This run uses the IHP SG13G2 PDK with a modified .lib file. The gates' delay, capacitance and power values were changed, so the results differ from those of the original IHP SG13G2. The other PDK files (.lef, .gds, wire RC) are unchanged.

`config.mk`:
```
export PLATFORM = ihp-sg13g2
export DESIGN_NAME = interrupt_controller
export DESIGN_NICKNAME = d
export VERILOG_FILES = /design/src/rtl/interrupt_controller.sv
export SDC_FILE = /design/constraint.sdc
export NUM_CORES = 1
export LEC_CHECK = 0
export BUFFER_PORTS_ARGS = -buffer_cell sg13g2_buf_1
export CORE_ASPECT_RATIO = 1.25
export CORE_MARGIN = 20
export CORE_UTILIZATION = 45
export DETAILED_ROUTE_END_ITERATION = 10
export LIB_FILES = /design/modified/sg13g2_stdcell_typ_1p20V_25C.lib
export PLACE_DENSITY_LB_ADDON = 0.3
export SYNTH_ARGS = -nofsm -noshare
export SYNTH_HDL_FRONTEND = slang
export SYNTH_SLANG_ARGS = --single-unit
```
`constraint.sdc`:
```
create_clock -name clk -period 1.62 [get_ports clk]
set_input_delay 0 -clock clk [delete_from_list [all_inputs] [get_ports clk]]
set_output_delay 0 -clock clk [all_outputs]
set_load 0.02 [all_outputs]
```
`src/rtl/interrupt_controller.sv`:
```
// interrupt_controller
//   Prioritised, nestable interrupt controller for the MPU341 core. Request
//   edges on four external lines are synchronised, latched as pending and
//   gated by a mask register. At an instruction boundary the highest-priority
//   eligible line (line 0 highest) is taken: the sequencer is told to jump to
//   the line's vector, and {pm_address, id} is pushed on a 4-deep return
//   stack. A return-from-interrupt pops the stack and hands the sequencer the
//   saved address.
//
// Ports
//   clk            system clock, rising edge
//   reset          asynchronous active-high reset
//   irq_in[3:0]    external request lines (asynchronous), rising edge requests
//   mask_we        mask register write strobe
//   mask_data[3:0] new mask value, 1 blocks the line
//   pm_address[7:0] current program counter
//   instr_boundary sequencer fetches a new instruction next cycle
//   rti            return-from-interrupt executing (one-cycle pulse)
//   int_take       one-cycle pulse, load int_vector as next pm_address
//   int_vector[7:0] handler address, valid with int_take
//   ret_valid      one-cycle pulse, load ret_addr as next pm_address
//   ret_addr[7:0]  popped return address, valid with ret_valid
//   in_service[3:0] lines whose handlers are active
//   mask_reg[3:0]  current mask
//   err_underflow  sticky: rti seen with an empty return stack
module interrupt_controller #(
  parameter logic [7:0] VEC_BASE   = 8'hF0,
  parameter logic [7:0] VEC_STRIDE = 8'h04
) (
  input  logic       clk,
  input  logic       reset,
  input  logic [3:0] irq_in,
  input  logic       mask_we,
  input  logic [3:0] mask_data,
  input  logic [7:0] pm_address,
  input  logic       instr_boundary,
  input  logic       rti,
  output logic       int_take,
  output logic [7:0] int_vector,
  output logic       ret_valid,
  output logic [7:0] ret_addr,
  output logic [3:0] in_service,
  output logic [3:0] mask_reg,
  output logic       err_underflow
);

  typedef enum logic [1:0] {
    IDLE,
    VECTOR,
    BLOCK
  } state_t;

  state_t     state, state_next;

  logic [3:0] sync_a, sync_b, sync_prev;
  logic [3:0] rise;
  logic [3:0] pending;
  logic [3:0] below_mask;
  logic [3:0] eligible;
  logic [1:0] sel_id;
  logic [7:0] vector_calc;

  // Return stack: sp counts valid entries (0..4), entry sp-1 is the top.
  logic [2:0] sp;
  logic [7:0] stack_pc [4];
  logic [1:0] stack_id [4];
  logic [1:0] top_idx;
  logic [1:0] pop_id;

  logic       take;
  logic       pop;
  logic       underflow;
  logic [3:0] take_onehot;
  logic [3:0] pop_onehot;

  always_comb rise = sync_b & ~sync_prev;

  // Only lines strictly higher in priority than the lowest-numbered active
  // handler may preempt it; with nothing in service every line qualifies.
  always_comb begin
    below_mask = 4'b1111;
    for (int unsigned i = 0; i < 4; i++) begin
      if (in_service[3 - i]) below_mask = (4'b0001 << (3 - i)) - 4'b0001;
    end
  end

  always_comb eligible = pending & ~mask_reg & below_mask;

  // Scan from line 3 down so the lowest set bit is the last one written.
  always_comb begin
    sel_id = 2'd0;
    for (int unsigned i = 0; i < 4; i++) begin
      if (eligible[3 - i]) sel_id = 2'(3 - i);
    end
  end

  always_comb vector_calc = VEC_BASE + ({6'd0, sel_id} * VEC_STRIDE);

  always_comb begin
    top_idx   = sp[1:0] - 2'd1;
    pop_id    = stack_id[top_idx];
    // rti has priority over a take in the same cycle.
    take      = (state == IDLE) && instr_boundary && (eligible != '0) && !rti;
    pop       = rti && (sp != '0);
    underflow = rti && (sp == '0);
    take_onehot = take ? (4'b0001 << sel_id) : '0;
    pop_onehot  = pop  ? (4'b0001 << pop_id) : '0;
  end

  // FSM next state and the take pulse.
  always_comb begin
    state_next = state;
    int_take   = 1'b0;
    unique case (state)
      IDLE: begin
        if (take) state_next = VECTOR;
      end
      VECTOR: begin
        int_take   = 1'b1;
        state_next = BLOCK;
      end
      BLOCK: begin
        if (instr_boundary) state_next = IDLE;
      end
      default: state_next = IDLE;
    endcase
  end

  always_ff @(posedge clk or posedge reset) begin
    if (reset) state <= IDLE;
    else       state <= state_next;
  end

  // Synchronisers, edge capture, pending and mask.
  always_ff @(posedge clk or posedge reset) begin
    if (reset) begin
      sync_a    <= '0;
      sync_b    <= '0;
      sync_prev <= '0;
      pending   <= '0;
      mask_reg  <= '0;
    end else begin
      sync_a    <= irq_in;
      sync_b    <= sync_a;
      sync_prev <= sync_b;
      pending   <= (pending & ~take_onehot) | rise;
      if (mask_we) mask_reg <= mask_data;
    end
  end

  // Return stack, in-service tracking and sequencer handshakes.
  always_ff @(posedge clk or posedge reset) begin
    if (reset) begin
      sp            <= '0;
      in_service    <= '0;
      int_vector    <= '0;
      ret_valid     <= 1'b0;
      ret_addr      <= '0;
      err_underflow <= 1'b0;
      for (int unsigned i = 0; i < 4; i++) begin
        stack_pc[i] <= '0;
        stack_id[i] <= '0;
      end
    end else begin
      ret_valid  <= pop;
      in_service <= (in_service | take_onehot) & ~pop_onehot;
      if (underflow) err_underflow <= 1'b1;
      if (take) begin
        int_vector           <= vector_calc;
        stack_pc[sp[1:0]]    <= pm_address;
        stack_id[sp[1:0]]    <= sel_id;
        sp                   <= sp + 3'd1;
      end else if (pop) begin
        ret_addr <= stack_pc[top_idx];
        sp       <= sp - 3'd1;
      end
    end
  end

endmodule

```
`ihp-sg13g2_excerpts/config.mk`:
```
# From ihp-sg13g2/config.mk (excerpt)
# A value set with ?= is a default, which the design's own settings replace.
export DONT_USE_CELLS += \
sg13g2_lgcp_1 \
sg13g2_sighold \
sg13g2_slgcp_1 \
sg13g2_dfrbp_2
export IO_PLACER_V ?= Metal2
export IO_PLACER_H ?= Metal3
export CORE_MARGIN ?= 17.5
export PLACE_DENSITY ?= 0.65
export MIN_ROUTING_LAYER    ?= Metal2
export MAX_ROUTING_LAYER    ?= Metal5
```
`ihp-sg13g2_excerpts/tech.lef`:
```
# From ihp-sg13g2/lef/sg13g2_tech.lef (excerpt)
LAYER Metal1
  TYPE ROUTING ;
  DIRECTION HORIZONTAL ;
  PITCH 0.42 ;
  WIDTH 0.16 ;
END Metal1
LAYER Metal2
  TYPE ROUTING ;
  DIRECTION VERTICAL ;
  PITCH 0.48 ;
  WIDTH 0.20 ;
END Metal2
LAYER Metal3
  TYPE ROUTING ;
  DIRECTION HORIZONTAL ;
  PITCH 0.42 ;
  WIDTH 0.20 ;
END Metal3
LAYER Metal4
  TYPE ROUTING ;
  DIRECTION VERTICAL ;
  PITCH 0.48 ;
  WIDTH 0.20 ;
END Metal4
LAYER Metal5
  TYPE ROUTING ;
  DIRECTION HORIZONTAL ;
  PITCH 0.42 ;
  WIDTH 0.20 ;
END Metal5
# From ihp-sg13g2/lef/sg13g2_stdcell.lef (excerpt)
SITE CoreSite
  CLASS CORE ;
  SIZE 0.48 BY 3.78 ;
END CoreSite
```
`ihp-sg13g2_excerpts/setRC.tcl`:
```
# From ihp-sg13g2/setRC.tcl (excerpt)
# Resistance in kohm and capacitance in pF, per um of wire. Final timing uses extracted values instead.
set_layer_rc -layer Metal2 -resistance 2.53519E-03 -capacitance 1.69121E-04
set_layer_rc -layer Metal3 -resistance 1.54329E-03 -capacitance 1.82832E-04
set_layer_rc -layer Metal4 -resistance 6.31424E-04 -capacitance 1.66454E-04
set_layer_rc -layer Metal5 -resistance 6.84051E-04 -capacitance 8.57431E-05
set_wire_rc -signal -resistance 2.07259E-03 -capacitance 1.73072E-04
set_wire_rc -clock -resistance 2.48603E-03 -capacitance 1.44812E-04
```
`ihp-sg13g2_excerpts/modified/cells.lib`:
```
/* Modified .lib (not the original IHP SG13G2 values) */
/* An excerpt, not the whole library; the values are the modified ones that the flow read. Cells:
   for some kinds of gate, the type with the most total area after synthesis of run 1. Some cells of
   the worst setup path after layout of run 1 are included. Delay tables are given for some arcs of
   that path, cut to the rows and columns near its slews and loads. Of an arc's conditions, only
   those that set its delay on the path are kept. The other tables are samples, cut to their first
   index points. Other cells, attributes and tables are omitted. */
/* /design/modified/sg13g2_stdcell_typ_1p20V_25C.lib (modified) */
library (sg13g2_stdcell_typ_1p20V_25C) {
  delay_model : table_lookup;
  capacitive_load_unit (1,pf);
  leakage_power_unit : "1pW";
  time_unit : "1ns";
  voltage_unit : "1V";
  nom_voltage : 1.2;
  power_lut_template (POWER_7x7ds1) {
    variable_1 : input_transition_time;
    variable_2 : total_output_net_capacitance;
  }
  lu_table_template (TIMING_DELAY_7x7ds1) {
    variable_1 : input_net_transition;
    variable_2 : total_output_net_capacitance;
  }
  power_lut_template (passive_POWER_7x1ds1) {
    variable_1 : input_transition_time;
  }
  cell (sg13g2_a21oi_1) {
    area : 9.072;
    cell_leakage_power : 148.82;
    pin (Y) {
      direction : "output";
      function : "!((A1*A2)+B1)";
      max_capacitance : 0.3;
      internal_power () {
        related_pin : "B1";
        rise_power (POWER_7x7ds1) {
          index_1 ("0.0186, 0.0966, 0.174");
          index_2 ("0.001, 0.0234, 0.039");
          values ( \
            "0.00216068, 0.00259179, 0.00255202", \
            "0.00210341, 0.00235201, 0.00239829", \
            "0.00225179, 0.00227825, 0.00233558" \
          );
        }
      }
    }
    pin (A1) {
      direction : "input";
      capacitance : 0.00373726;
    }
    pin (A2) {
      direction : "input";
      capacitance : 0.00378137;
    }
    pin (B1) {
      direction : "input";
      capacitance : 0.00356908;
    }
  }
  cell (sg13g2_a22oi_1) {
    area : 10.8486;
    pin (Y) {
      direction : "output";
      function : "!((A1*A2)+(B1*B2))";
      max_capacitance : 0.3;
      timing () {
        related_pin : "A1";
        timing_sense : negative_unate;
        timing_type : combinational;
        when : "(A2 * B1)";
        cell_rise (TIMING_DELAY_7x7ds1) {
          index_1 ("0.0186, 0.0966, 0.174");
          index_2 ("0.001, 0.0234");
          values ( \
            "0.0465048, 0.159573", \
            "0.0705441, 0.188216", \
            "0.0848394, 0.212058" \
          );
        }
      }
    }
    pin (A1) {
      direction : "input";
      capacitance : 0.00384848;
    }
    pin (A2) {
      direction : "input";
      capacitance : 0.00383866;
    }
    pin (B1) {
      direction : "input";
      capacitance : 0.00376696;
    }
    pin (B2) {
      direction : "input";
      capacitance : 0.00373908;
    }
  }
  cell (sg13g2_and2_1) {
    area : 9.072;
    cell_leakage_power : 291.733;
    pin (X) {
      direction : "output";
      function : "(A*B)";
      max_capacitance : 0.3;
      timing () {
        related_pin : "A";
        timing_sense : positive_unate;
        timing_type : combinational;
        cell_rise (TIMING_DELAY_7x7ds1) {
          index_1 ("0.0186, 0.0966, 0.174");
          index_2 ("0.001, 0.0234, 0.039");
          values ( \
            "0.0338117, 0.0688918, 0.0911804", \
            "0.0502285, 0.085805, 0.108055", \
            "0.0610016, 0.0969995, 0.119364" \
          );
        }
      }
    }
    pin (A) {
      direction : "input";
      capacitance : 0.00274596;
    }
    pin (B) {
      direction : "input";
      capacitance : 0.00273901;
    }
  }
  cell (sg13g2_buf_1) {
    area : 7.2576;
    cell_leakage_power : 204.086;
    pin (X) {
      direction : "output";
      function : "A";
      max_capacitance : 0.3;
      timing () {
        related_pin : "A";
        timing_sense : positive_unate;
        timing_type : combinational;
        cell_rise (TIMING_DELAY_7x7ds1) {
          index_1 ("0.0966, 0.174");
          index_2 ("0.039, 0.0648, 0.108, 0.18");
          values ( \
            "0.131155, 0.179989, 0.261816, 0.39792", \
            "0.145753, 0.19467, 0.276387, 0.412697" \
          );
        }
      }
    }
    pin (A) {
      direction : "input";
      capacitance : 0.00212759;
    }
  }
  cell (sg13g2_dfrbpq_1) {
    area : 48.9888;
    cell_leakage_power : 806.615;
    pin (Q) {
      direction : "output";
      function : "IQ";
      max_capacitance : 0.3;
      timing () {
        related_pin : "CLK";
        timing_sense : non_unate;
        timing_type : rising_edge;
        cell_rise (TIMING_DELAY_7x7ds1) {
          index_1 ("0.0186, 0.0966");
          index_2 ("0.001, 0.0234");
          values ( \
            "0.140681, 0.1994", \
            "0.174495, 0.233732" \
          );
        }
      }
    }
    pin (CLK) {
      direction : "input";
      capacitance : 0.00276968;
      internal_power () {
        rise_power (passive_POWER_7x1ds1) {
          index_1 ("0.0186, 0.0966, 0.174");
          values ( \
            "0.0101631, 0.00980766, 0.00983195" \
          );
        }
      }
    }
    pin (D) {
      direction : "input";
      capacitance : 0.00141962;
    }
    pin (RESET_B) {
      direction : "input";
      capacitance : 0.00508666;
    }
    ff (IQ,IQN) {
      clear : "RESET_B'";
      clocked_on : "CLK";
      next_state : "D";
    }
  }
  cell (sg13g2_inv_1) {
    area : 5.4432;
    cell_leakage_power : 76.8639;
    pin (Y) {
      direction : "output";
      function : "!(A)";
      max_capacitance : 0.3;
      timing () {
        related_pin : "A";
        timing_sense : negative_unate;
        timing_type : combinational;
        cell_fall (TIMING_DELAY_7x7ds1) {
          index_1 ("0.0186, 0.0966, 0.174");
          index_2 ("0.001, 0.0234, 0.039");
          values ( \
            "0.0131233, 0.0476178, 0.0703613", \
            "0.0261916, 0.077781, 0.102618", \
            "0.0332685, 0.100251, 0.129474" \
          );
        }
      }
    }
    pin (A) {
      direction : "input";
      capacitance : 0.00375636;
    }
  }
  cell (sg13g2_mux2_1) {
    area : 18.144;
    cell_leakage_power : 332.558;
    pin (X) {
      direction : "output";
      function : "(!S*A0)+(S*A1)";
      max_capacitance : 0.3;
      timing () {
        related_pin : "S";
        timing_sense : negative_unate;
        timing_type : combinational;
        when : "(A0 * !A1)";
        cell_fall (TIMING_DELAY_7x7ds1) {
          index_1 ("0.174, 0.3294, 0.6408");
          index_2 ("0.001, 0.0234, 0.039");
          values ( \
            "0.146882, 0.196956, 0.224619", \
            "0.170074, 0.22022, 0.247806", \
            "0.203997, 0.254161, 0.281819" \
          );
        }
      }
      internal_power () {
        related_pin : "S";
        rise_power (POWER_7x7ds1) {
          index_1 ("0.0186, 0.0966");
          index_2 ("0.001, 0.0234");
          values ( \
            "0.0142505, 0.0148481", \
            "0.0141071, 0.0146744" \
          );
        }
      }
    }
    pin (A0) {
      direction : "input";
      capacitance : 0.00330885;
    }
    pin (A1) {
      direction : "input";
      capacitance : 0.00343269;
    }
    pin (S) {
      direction : "input";
      capacitance : 0.00600987;
    }
  }
  cell (sg13g2_nand2_1) {
    area : 7.2576;
    cell_leakage_power : 114.556;
    pin (Y) {
      direction : "output";
      function : "!(A*B)";
      max_capacitance : 0.3;
    }
    pin (A) {
      direction : "input";
      capacitance : 0.00297251;
    }
    pin (B) {
      direction : "input";
      capacitance : 0.00306746;
    }
  }
  cell (sg13g2_nand3_1) {
    area : 9.072;
    pin (Y) {
      direction : "output";
      function : "!(A*B*C)";
      max_capacitance : 0.3;
      timing () {
        related_pin : "A";
        timing_sense : negative_unate;
        timing_type : combinational;
        cell_rise (TIMING_DELAY_7x7ds1) {
          index_1 ("0.0966, 0.174, 0.3294");
          index_2 ("0.001, 0.0234");
          values ( \
            "0.0404212, 0.108542", \
            "0.0500548, 0.136549", \
            "0.0627041, 0.180189" \
          );
        }
      }
    }
    pin (A) {
      direction : "input";
      capacitance : 0.00296616;
    }
    pin (B) {
      direction : "input";
      capacitance : 0.00309977;
    }
    pin (C) {
      direction : "input";
      capacitance : 0.00306855;
    }
  }
  cell (sg13g2_nor2b_1) {
    area : 9.072;
    cell_leakage_power : 259.213;
    pin (Y) {
      direction : "output";
      function : "!(A+!B_N)";
      max_capacitance : 0.3;
      timing () {
        related_pin : "A";
        timing_sense : negative_unate;
        timing_type : combinational;
        cell_rise (TIMING_DELAY_7x7ds1) {
          index_1 ("0.0186, 0.0966, 0.174");
          index_2 ("0.001, 0.0234");
          values ( \
            "0.0268447, 0.127747", \
            "0.0442731, 0.154554", \
            "0.0536684, 0.17997" \
          );
        }
      }
    }
    pin (A) {
      direction : "input";
      capacitance : 0.00385899;
    }
    pin (B_N) {
      direction : "input";
      capacitance : 0.00299103;
    }
  }
  cell (sg13g2_o21ai_1) {
    area : 9.072;
    cell_leakage_power : 163.366;
    pin (Y) {
      direction : "output";
      function : "!((A1+A2)*B1)";
      max_capacitance : 0.3;
      timing () {
        related_pin : "A1";
        timing_sense : negative_unate;
        timing_type : combinational;
        cell_rise (TIMING_DELAY_7x7ds1) {
          index_1 ("0.0186, 0.0966");
          index_2 ("0.001, 0.0234");
          values ( \
            "0.0521364, 0.174429", \
            "0.0743717, 0.199705" \
          );
        }
      }
    }
    pin (A1) {
      direction : "input";
      capacitance : 0.00397843;
    }
    pin (A2) {
      direction : "input";
      capacitance : 0.00394191;
    }
    pin (B1) {
      direction : "input";
      capacitance : 0.00378736;
    }
  }
  cell (sg13g2_or4_1) {
    area : 14.5152;
    cell_leakage_power : 290.415;
    pin (X) {
      direction : "output";
      function : "(A+B+C+D)";
      max_capacitance : 0.3;
      timing () {
        related_pin : "A";
        timing_sense : positive_unate;
        timing_type : combinational;
        cell_rise (TIMING_DELAY_7x7ds1) {
          index_1 ("0.0186, 0.0966");
          index_2 ("0.001, 0.0234");
          values ( \
            "0.0520135, 0.105637", \
            "0.0851851, 0.138691" \
          );
        }
      }
    }
    pin (A) {
      direction : "input";
      capacitance : 0.00256197;
    }
    pin (B) {
      direction : "input";
      capacitance : 0.00247218;
    }
    pin (C) {
      direction : "input";
      capacitance : 0.00243975;
    }
    pin (D) {
      direction : "input";
      capacitance : 0.00235847;
    }
  }
  cell (sg13g2_tielo) {
    area : 7.2576;
    cell_leakage_power : 63.0543;
    pin (L_LO) {
      direction : "output";
      function : "0";
    }
  }
  cell (sg13g2_xnor2_1) {
    area : 14.5152;
    cell_leakage_power : 264.883;
    pin (Y) {
      direction : "output";
      function : "!(A^B)";
      max_capacitance : 0.3;
      timing () {
        related_pin : "A";
        timing_sense : non_unate;
        timing_type : combinational;
        cell_rise (TIMING_DELAY_7x7ds1) {
          index_1 ("0.0186, 0.0966, 0.174");
          index_2 ("0.001, 0.0234");
          values ( \
            "0.0484125, 0.165909", \
            "0.0729246, 0.194539", \
            "0.088152, 0.219267" \
          );
        }
      }
    }
    pin (A) {
      direction : "input";
      capacitance : 0.0075332;
    }
    pin (B) {
      direction : "input";
      capacitance : 0.00681834;
    }
  }
}
```
The following results are with the modified .lib, not the original.
* Use of the excerpt's cells after synthesis of run 1
Cells by type:
- dfrbpq_1 | number 82, area of all instances 4017.1 µm²
- mux2_1 | number 51, area of all instances 925.3 µm²
- a21oi_1 | number 11, area of all instances 99.8 µm²
- inv_1 | number 15, area of all instances 81.6 µm²
- nand2_1 | number 10, area of all instances 72.6 µm²
- nor2b_1 | number 8, area of all instances 72.6 µm²
- a22oi_1 | number 6, area of all instances 65.1 µm²
- buf_1 | number 8, area of all instances 58.1 µm²
- and2_1 | number 4, area of all instances 36.3 µm²
- nand3_1 | number 4, area of all instances 36.3 µm²
- o21ai_1 | number 3, area of all instances 27.2 µm²
- or4_1 | number 1, area of all instances 14.5 µm²
- xnor2_1 | number 1, area of all instances 14.5 µm²
- tielo | number 1, area of all instances 7.3 µm²
- types not in the excerpt (13) | number 41, area of all instances 727.6 µm²
- all cells | number 246, area of all instances 6255.8 µm²

* Slew, load and delay along the final worst setup path of run 1
With extracted wires. A load is pins plus wire; the timer also models wire resistance, so a delay can differ from the table's value at that load.
Start of the path: path type flip-flop to flip-flop, clock arrival at the launching flip-flop 0.2087 ns
Arcs:
- dfrbpq_1 | pins CLK->Q, edge in and out rise->rise, input wire delay 0.0000 ns, input transition 0.0226 ns, fanout 4, output load 0.0219 pF, arc delay 0.1971 ns, output arrival 0.4058 ns
- inv_1 | pins A->Y, edge in and out rise->fall, input wire delay 0.0002 ns, input transition 0.0863 ns, fanout 4, output load 0.0194 pF, arc delay 0.0648 ns, output arrival 0.4708 ns
- a22oi_1 | pins A1->Y, edge in and out fall->rise, input wire delay 0.0001 ns, input transition 0.0529 ns, fanout 3, output load 0.0132 pF, arc delay 0.1198 ns, output arrival 0.5907 ns
- nand3_1 | pins A->Y, edge in and out rise->fall, input wire delay 0.0001 ns, input transition 0.1249 ns, fanout 7, output load 0.0331 pF, arc delay 0.2361 ns, output arrival 0.8269 ns
- nand3_1 | pins A->Y, edge in and out fall->rise, input wire delay 0.0006 ns, input transition 0.2378 ns, fanout 3, output load 0.0177 pF, arc delay 0.1292 ns, output arrival 0.9567 ns
- buf_1 | pins A->X, edge in and out rise->rise, input wire delay 0.0002 ns, input transition 0.1052 ns, fanout 8, output load 0.0797 pF, arc delay 0.2092 ns, output arrival 1.1661 ns
- mux2_1 | pins S->X, edge in and out rise->fall, input wire delay 0.0014 ns, input transition 0.2227 ns, fanout 1, output load 0.0036 pF, arc delay 0.1599 ns, output arrival 1.3274 ns
End of the path: arrival 1.3274 ns, required time 1.7239 ns, path slack 0.3965 ns

The following results are with the modified .lib, not the original.
==> results.ini, run 1 <==
[yosys]
synth_area_um2 = 6260
synth_seq_cells = 82
syn_avg_cell_area_um2 = 25.4
ys_seq_area_share_pct = 64.2
synthCells = 246
synth_cell_type_count = 27
ys.warnings.count = 1

[drt]
drc = 0
metal3_length_mm = 4.17
totalWireLength_mm = 9.81
wl_metal2_mm = 5.42
wl_per_cell_um = 28.0
drtIter0Drc = 76
ant_nets = 0
firstDrtPassIters = 4
vias_per_cell = 6.12
dr_total_vias = 2143
wl_metal4_um = 218

[timing]
period_share_pct = 75.5
drv_fanout = 1
fin_setup_tns_ns = 0
setup_viol = 0
hold_viol = 0
finalCriticalPeriod_ns = 1.22
tightestPinTransition_ns = 0.285
timing.fmax_ghz = 0.817
max_slew_margin_pct = 88.6
skew_ns = 0.00304
rsz0062_at_grt = no
setup_slack_ns = 0.396
drv_slew = 0

[finish]
seqCellArea_um2 = 4020
n_antenna_cell = 0
largest_reg_flops = 32
final_nets = 359
n_fill_cell = 687
drive_gt1_share_pct = 10.3
area_growth_pct = 19.4
fin_area_um2 = 7470
top_regs = stack_pc x32, ret_addr x8, stack_id x8
multi_input_area_um2 = 2000
top_register = stack_pc

[place]
dpl.hpwl_mm = 7.18
gp_congestion = 0.498
placed_area_um2 = 6590
dp_slack_ns = 0.407
io_buffers = 45

[clock_tree]
cts.sinks = 82
clockBufferDepth = 2
clock_latency_ns = 0.21
clk_pin_slew_ns = 0.02
cts_tree = done
cts_resized = 0
cts_max_level = 4
root_buffer = buf_4
cts_buffers = 17

[power_and_ir_drop]
power_density_nw_per_um2 = 953
p_leak_nw = 521
irDropWorstVdd_mv = 9.75

[global_routing]
grtUsageTotal_pct = 5.67
grt_pass1_wl_mm = 15.3
grt_pass1_vias = 2302
antenna_found_initial = 0
overflow = 0
grt_max_degree = 17

[critical_path]
critPathKind = reg -> reg
arrival_ns = 1.33
crit_required_ns = 1.72
critPathLaunchType = register
cp-end-kind = register
worstPathMaxFanout = 8

[status]
status = complete, but fails checks
violations = fanout limit

[die]
io_pins = 48
die_h_um = 172
fp.dieW_um = 145
die_area_um2 = 25000
start_util_pct = 46.3
rows = 34
nWellTaps = 0
core_um2 = 13500

[flow_run]
maxCapViolCount = 0

[worst_hold_path]
holdCritPathClass = in -> async

## cells by family (layout without fill, tap and decap cells)
family                    Yosys count  after routing  synth area share, %
AOI/OAI and AO/OA                  26             26                 4.35
xor gates and xnor gates            1              1                0.232
buffers and inverters              31            134                 3.74
DFF                                82             82                 64.2
muxes                              61             61                 20.9
other                               1              2                0.116
and+or+nand+nor                    44             44                 6.47
## report_power, final
group / internal (mW) / switching, mW / total, mW
clock network: 1.49 / 0.516 / 2.00
logic: 1.12 / 0.524 / 1.65
registers: 3.22 / 0.247 / 3.47
## through the flow
step	utilization (%)	hold slack (ns)	total power, mW	instances
2_1_floorplan	-	0.0290	4.79	247
3_3_place_gp	48.8	0.0644	5.08	297
3_5_place_dp	48.8	0.0640	5.09	297
4_1_cts	55.3	0.0106	7.18	350
5_1_grt	55.3	0.0163	7.38	350
6_report	55.3	0.0178	7.12	350
## cell type report
| cell class | instances | area share [%] |
|---|---|---|
| inverters | 15 | 1.09 |
| multi-input cells | 132 | 26.7 |
| clock buffers | 31 | 6.95 |
| tie cells | 2 | 0.194 |
| flip-flops and latches | 82 | 53.8 |
| repair buffers | 88 | 11.2 |
## worst paths after layout
check | cells past startpoint | start | endpoint | slack [ns]
setup / recovery | 6 | in_service[0] | stack_pc[28] | 0.40
hold / removal | 2 | reset | stack_pc[29] | 0.02
setup reg to reg | 6 | in_service[0] | stack_pc[28] | 0.40
hold reg to reg | 0 | sync_a[1] | sync_b[1] | 0.17
max in group asynchronous | 5 | reset | ret_valid | 1.11
min in group clk | 2 | irq_in[3] | sync_a[3] | 0.10
## repair_timing
item	4_1_cts	5_1_grt
endpoints found under the setup margin	0	0
hold buffers	22	0
endpoints found under the hold margin	42	0
setup buffers	0	0
## synthesized netlist by cell type, drive strengths merged
cell type / number / area share (%)
o21ai: 3 / 0.44
nand3: 4 / 0.58
a221oi: 1 / 0.23
a21oi: 12 / 1.8
a21o: 4 / 0.81
nor3: 4 / 0.93
or4: 1 / 0.23
nor2: 7 / 0.81
a22oi: 6 / 1.0
nand3b: 1 / 0.20
nand2: 10 / 1.2
nor2b: 8 / 1.2
mux2: 51 / 15
nor4: 1 / 0.17
tielo: 1 / 0.12
buf: 16 / 2.4
dfrbpq: 82 / 64
mux4: 10 / 6.1
inv: 15 / 1.3
nand4: 2 / 0.35
nand2b: 2 / 0.29
xnor2: 1 / 0.23
and2: 4 / 0.58
## critical path, cell delays in order, from the launching register on
cell and delay, ns:
dfrbpq_1 0.20, inv_1 0.06, a22oi_1 0.12, nand3_1 0.24
nand3_1 0.13, buf_1 0.21, mux2_1 0.16
## layer usage
metal / vias to the layer above / part of all wire (%) / track usage (%)
Metal1: 1139 / - / -
Metal2: 967 / 55 / 15.3
Metal3: 37 / 43 / 8.36
Metal4: 0 / 2.2 / 0
Metal5: - / 0 / 0
## cells in the final DEF, fill, tap and decap left out, types with 10 or more instances in the layout
cell type and instances:
a21oi_1 11, buf_1 65, buf_2 15, buf_8 16
dfrbpq_1 82, dlygate4sd3_1 22, inv_1 15, mux2_1 51
mux4_1 10, nand2_1 10
Power figures use the tool's default switching activity.
==> inputs of run 2 (changes only) <==
Clock period 1.62 ns to 1.2 ns, I/O delays scaled along.
The following results are with the modified .lib, not the original.
==> run 2 against run 1 <==
The run still ends with fanout limit unresolved. Sequential share of layout area shrank 0.61 points. Register-to-register slack lost 0.29 ns. Hold slack gained 0.036 ns. Fmax grew 12%. Utilization grew 0.63 points. Critical endpoint is now stack_pc[30]. Highest routed layer unchanged.
==> results.ini, run 2 (synthesis gave the netlist of run 1 again) <==
[global_routing]
grt_pass1_vias = 2291
grt_pass1_wl_mm = 14.9
grtUsageTotal_pct = 5.48
overflow = 0
antenna_found_initial = 0
grt_max_degree = 17

[critical_path]
crit_top_cell = nand3_1
cp-end-kind = register
critPathLaunchType = register
worstPathMaxFanout = 8
slowest_delay_ns = 0.25
crit_required_ns = 1.30
arrival_ns = 1.20
crit_family = simple AND/OR/NAND/NOR gates
crit_chain = inv_1 -> a22oi_1 -> nand3_1 -> nand3_1 -> buf_4 -> mux2_1
critPathKind = reg -> reg
slowest_stage = nand3_1
crit_buf_inv = 2

[clock_tree]
clockBufferDepth = 2
cts_setup_buffers = 0
cts.sinks = 82
clk_pin_slew_ns = 0.02
cts_resized = 0
cts_buffers = 17
root_buffer = buf_4
cts_max_level = 4
cts_tree = done
clock_latency_ns = 0.21

[power_and_ir_drop]
power_density_nw_per_um2 = 1280
p_leak_nw = 518
irDropWorstVdd_mv = 10.0

[place]
dpl.hpwl_mm = 7.05
dpl.cell_count = 303
gp_congestion = 0.498
io_buffers = 45

[finish]
n_antenna_cell = 0
top_regs = stack_pc x32, ret_addr x8, stack_id x8
top_register = stack_pc
final_nets = 365
largest_reg_flops = 32
stdcell_count = 356
drive_gt1_share_pct = 11.2
area_growth_pct = 20.8
n_fill_cell = 693
final_cell_mix = 82 x dfrbpq_1, 67 x buf_1, 51 x mux2_1
layout_commonest_cell = dfrbpq_1

[timing]
period_share_pct = 91.1
timing.fmax_ghz = 0.915
max_slew_margin_pct = 89.3
tightestPinTransition_ns = 0.268
finalCriticalPeriod_ns = 1.09
hold_viol = 0
skew_ns = 0.00351
rsz0062_at_grt = no
drv_fanout = 1
setup_viol = 0
drv_slew = 0
fin_setup_tns_ns = 0

[drt]
drtIter0Drc = 78
totalWireLength_mm = 9.38
wl_per_cell_um = 26.4
firstDrtPassIters = 4
dr_total_vias = 2124
ant_nets = 0
drc = 0
vias_per_cell = 5.97

[status]
violations = fanout limit
status = complete, but fails checks

[worst_hold_path]
holdCritPathClass = in -> async

[die]
io_pins = 48
nWellTaps = 0
die_h_um = 172
start_util_pct = 46.3
core_um2 = 13500
fp.dieW_um = 145
die_area_um2 = 25000
rows = 34

[flow_run]
maxCapViolCount = 0

==> run 2: cell count changes in the layout (fill, tap and decap cells not counted) <==
cell / before / now
buf_8: 16 / 18
buf_4: 1 / 2
buf_2: 15 / 16
buf_1: 65 / 67
==> run 2: final cells by class <==
type / instances / area, um^2 / area share (%)
clock buffers: 31 / 519 / 6.87
inverters: 15 / 81.6 / 1.08
multi-input cells: 132 / 2000 / 26.4
flip-flops and latches: 82 / 4020 / 53.2
tie cells: 2 / 14.5 / 0.192
repair buffers: 94 / 925 / 12.2
==> run 2: what timing repair did <==
| item | in CTS | in global routing |
|---|---|---|
| hold buffers | 22 | 0 |
| hold endpoints to repair | 42 | 0 |
| setup endpoints to repair | 0 | 0 |
==> run 2: stage by stage <==
stage | worst slack (ns) | util [%] | hold slack (ns) | instance area, um^2 | total power [mW]
3_5_place_dp | 0.111 | 49.4 | 0.0642 | 6680 | 6.92
6_report | 0.107 | 55.9 | 0.0533 | 7560 | 9.64
5_1_grt | 0.0145 | 55.9 | 0.0525 | 7560 | 9.99
3_3_place_gp | 0.139 | 49.4 | 0.0649 | 6680 | 6.89
4_1_cts | 0.110 | 55.9 | 0.0520 | 7560 | 9.73
2_1_floorplan | 0.0864 | - | 0.0290 | 6260 | 6.47
==> run 2: final timing paths <==
path	start	to	slack, ns	cells after the start
worst max-delay path	in_service[0]	stack_pc[30]	0.11	6
worst max register to register	in_service[0]	stack_pc[30]	0.11	6
worst min register to register	sync_a[2]	sync_b[2]	0.17	0
min in group clk	irq_in[3]	sync_a[3]	0.10	2
worst min-delay path	reset	stack_id[5]	0.05	2
max in group asynchronous	reset	stack_pc[4]	0.88	5
==> run 2: power breakdown <==
part	total (mW)	internal [mW]	switching (mW)
Sequential	4.66	4.35	0.305
Clock	2.70	2.01	0.687
Combinational	2.29	1.55	0.740
Total	9.64	7.91	1.73
==> run 2: per-layer routing <==
metal   up-vias  global-route usage [%]  routed length [um]
Metal5        -                       0                   0
Metal3       18                    8.60                4170
Metal1     1152                       -                   -
Metal2      954                    14.1                5130
Metal4        0                       0                  77
==> inputs of run 3 (changes only) <==
Settings changed: CORE_MARGIN 20 to unset.
The following results are with the modified .lib, not the original.
==> run 3 against run 2 <==
The flow still finishes with violations (fanout limit). Clock skew about the same. Critical path depth stayed put. Clock power about the same. Final cell count rose by 0.84%. First-iteration DRC count fell by 37%. Fmax hardly changed. Global-route usage rose by 0.69 points. Hold slack gained 0.046 ns. Critical endpoint is now stack_id[2]. Critical path type unchanged.
==> results.ini, run 3 (synthesis gave the netlist of run 1 again) <==
[finish]
largest_reg_flops = 32
area_growth_pct = 21.0
n_antenna_cell = 0
final_core_util_pct = 56.0
final_cell_mix = 82 x dfrbpq_1, 68 x buf_1, 51 x mux2_1
stdcell_count = 359
top_register = stack_pc
drive_gt1_share_pct = 11.4
layout_commonest_cell = dfrbpq_1
seqCellArea_um2 = 4020
multi_input_area_um2 = 2000
n_fill_cell = 681
fin_area_um2 = 7570
final_nets = 368
top_regs = stack_pc x32, ret_addr x8, stack_id x8

[die]
core_um2 = 13500
die_h_um = 167
die_area_um2 = 23400
fp.dieW_um = 140
rows = 34
start_util_pct = 46.3
nWellTaps = 0
io_pins = 48

[critical_path]
cp-end-kind = register
worstPathMaxFanout = 7
arrival_ns = 1.20
critPathLaunchType = register
critPathKind = reg -> reg
crit_required_ns = 1.30

[drt]
wl_per_cell_um = 27.4
drc = 0
totalWireLength_mm = 9.82
dr_total_vias = 2146
firstDrtPassIters = 4
wl_metal4_um = 102
metal3_length_mm = 4.25
drtIter0Drc = 49
wl_metal2_mm = 5.47
vias_per_cell = 5.98
ant_nets = 0

[power_and_ir_drop]
power_density_nw_per_um2 = 1280
finalPower_mw = 9.68
p_leak_nw = 519
irDropWorstVdd_mv = 15.9

[clock_tree]
clock_latency_ns = 0.21
clockBufferDepth = 2
ctsHoldBuffers = 22
cts_resized = 0
cts_setup_buffers = 0
cts_max_level = 4
cts.sinks = 82
cts_buffers = 17
clk_pin_slew_ns = 0.02
root_buffer = buf_4
cts_tree = done

[timing]
setup_viol = 0
rsz0062_at_grt = no
tightestPinTransition_ns = 0.283
setup_slack_ns = 0.106
period_share_pct = 91.1
max_slew_margin_pct = 88.7
finalCriticalPeriod_ns = 1.09
fin_setup_tns_ns = 0
drv_fanout = 1
hold_ws_ns = 0.0989
drv_slew = 0
timing.fmax_ghz = 0.914
skew_ns = 0.00335
hold_viol = 0

[global_routing]
overflow = 0
grt_max_degree = 17
grtUsageTotal_pct = 6.17
grt_pass1_vias = 2413
grt_pass1_wl_mm = 15.9
antenna_found_initial = 0

[worst_hold_path]
holdCritPathClass = in -> reg

[place]
dpl.cell_count = 305
io_buffers = 45
placed_area_um2 = 6670
dp_slack_ns = 0.134
gp_congestion = 0.465
dpl.hpwl_mm = 7.09

[flow_run]
maxCapViolCount = 0

[status]
status = complete, but fails checks
violations = fanout limit

==> run 3: changes by cell type in the layout (fill, tap and decap cells not counted) <==
cell           before  now
buf_2              16   19
buf_1              67   68
dlygate4sd3_1      22   23
buf_8              18   17
buf_4               2    1
==> run 3: final timing paths <==
path                       slack [ns]  cells past startpoint            to           from
min reg2reg                      0.17                      0     sync_b[0]      sync_a[0]
max                              0.11                      6   stack_id[2]  in_service[0]
max reg2reg                      0.11                      6   stack_id[2]  in_service[0]
min                               0.1                      2     sync_a[2]      irq_in[2]
max in group asynchronous        0.59                      5  stack_pc[10]          reset
min in group asynchronous        0.25                      3     sync_a[3]          reset
==> run 3: routing by layer <==
| layer | track usage, % | share of wire [%] | up-vias |
|---|---|---|---|
| Metal3 | 9.76 | 43 | 22 |
| Metal5 | 0 | 0 | - |
| Metal2 | 15.5 | 56 | 963 |
| Metal4 | 0 | 1.0 | 0 |
| Metal1 | - | - | 1161 |
==> run 3: worst max-delay path, stage by stage, from the launching register on <==
cell and delay (ns):
dfrbpq_1 0.20, inv_1 0.06, a22oi_1 0.11, nand3_1 0.24, nand2_1 0.11, buf_1 0.13, mux2_1 0.14
==> run 3: power by group <==
group | total, mW | switching (mW) | internal [mW]
clock | 2.72 | 0.710 | 2.01
sequential | 4.66 | 0.312 | 4.35
combinational | 2.30 | 0.747 | 1.55
total | 9.68 | 1.77 | 7.92
==> run 3: final cells by class <==
type | count | share of cell area (%)
sequential | 82 | 53.1
multi-input combinational | 132 | 26.4
timing repair buffer | 97 | 12.4
clock buffer | 31 | 6.86
inverter | 15 | 1.08
tie | 2 | 0.192
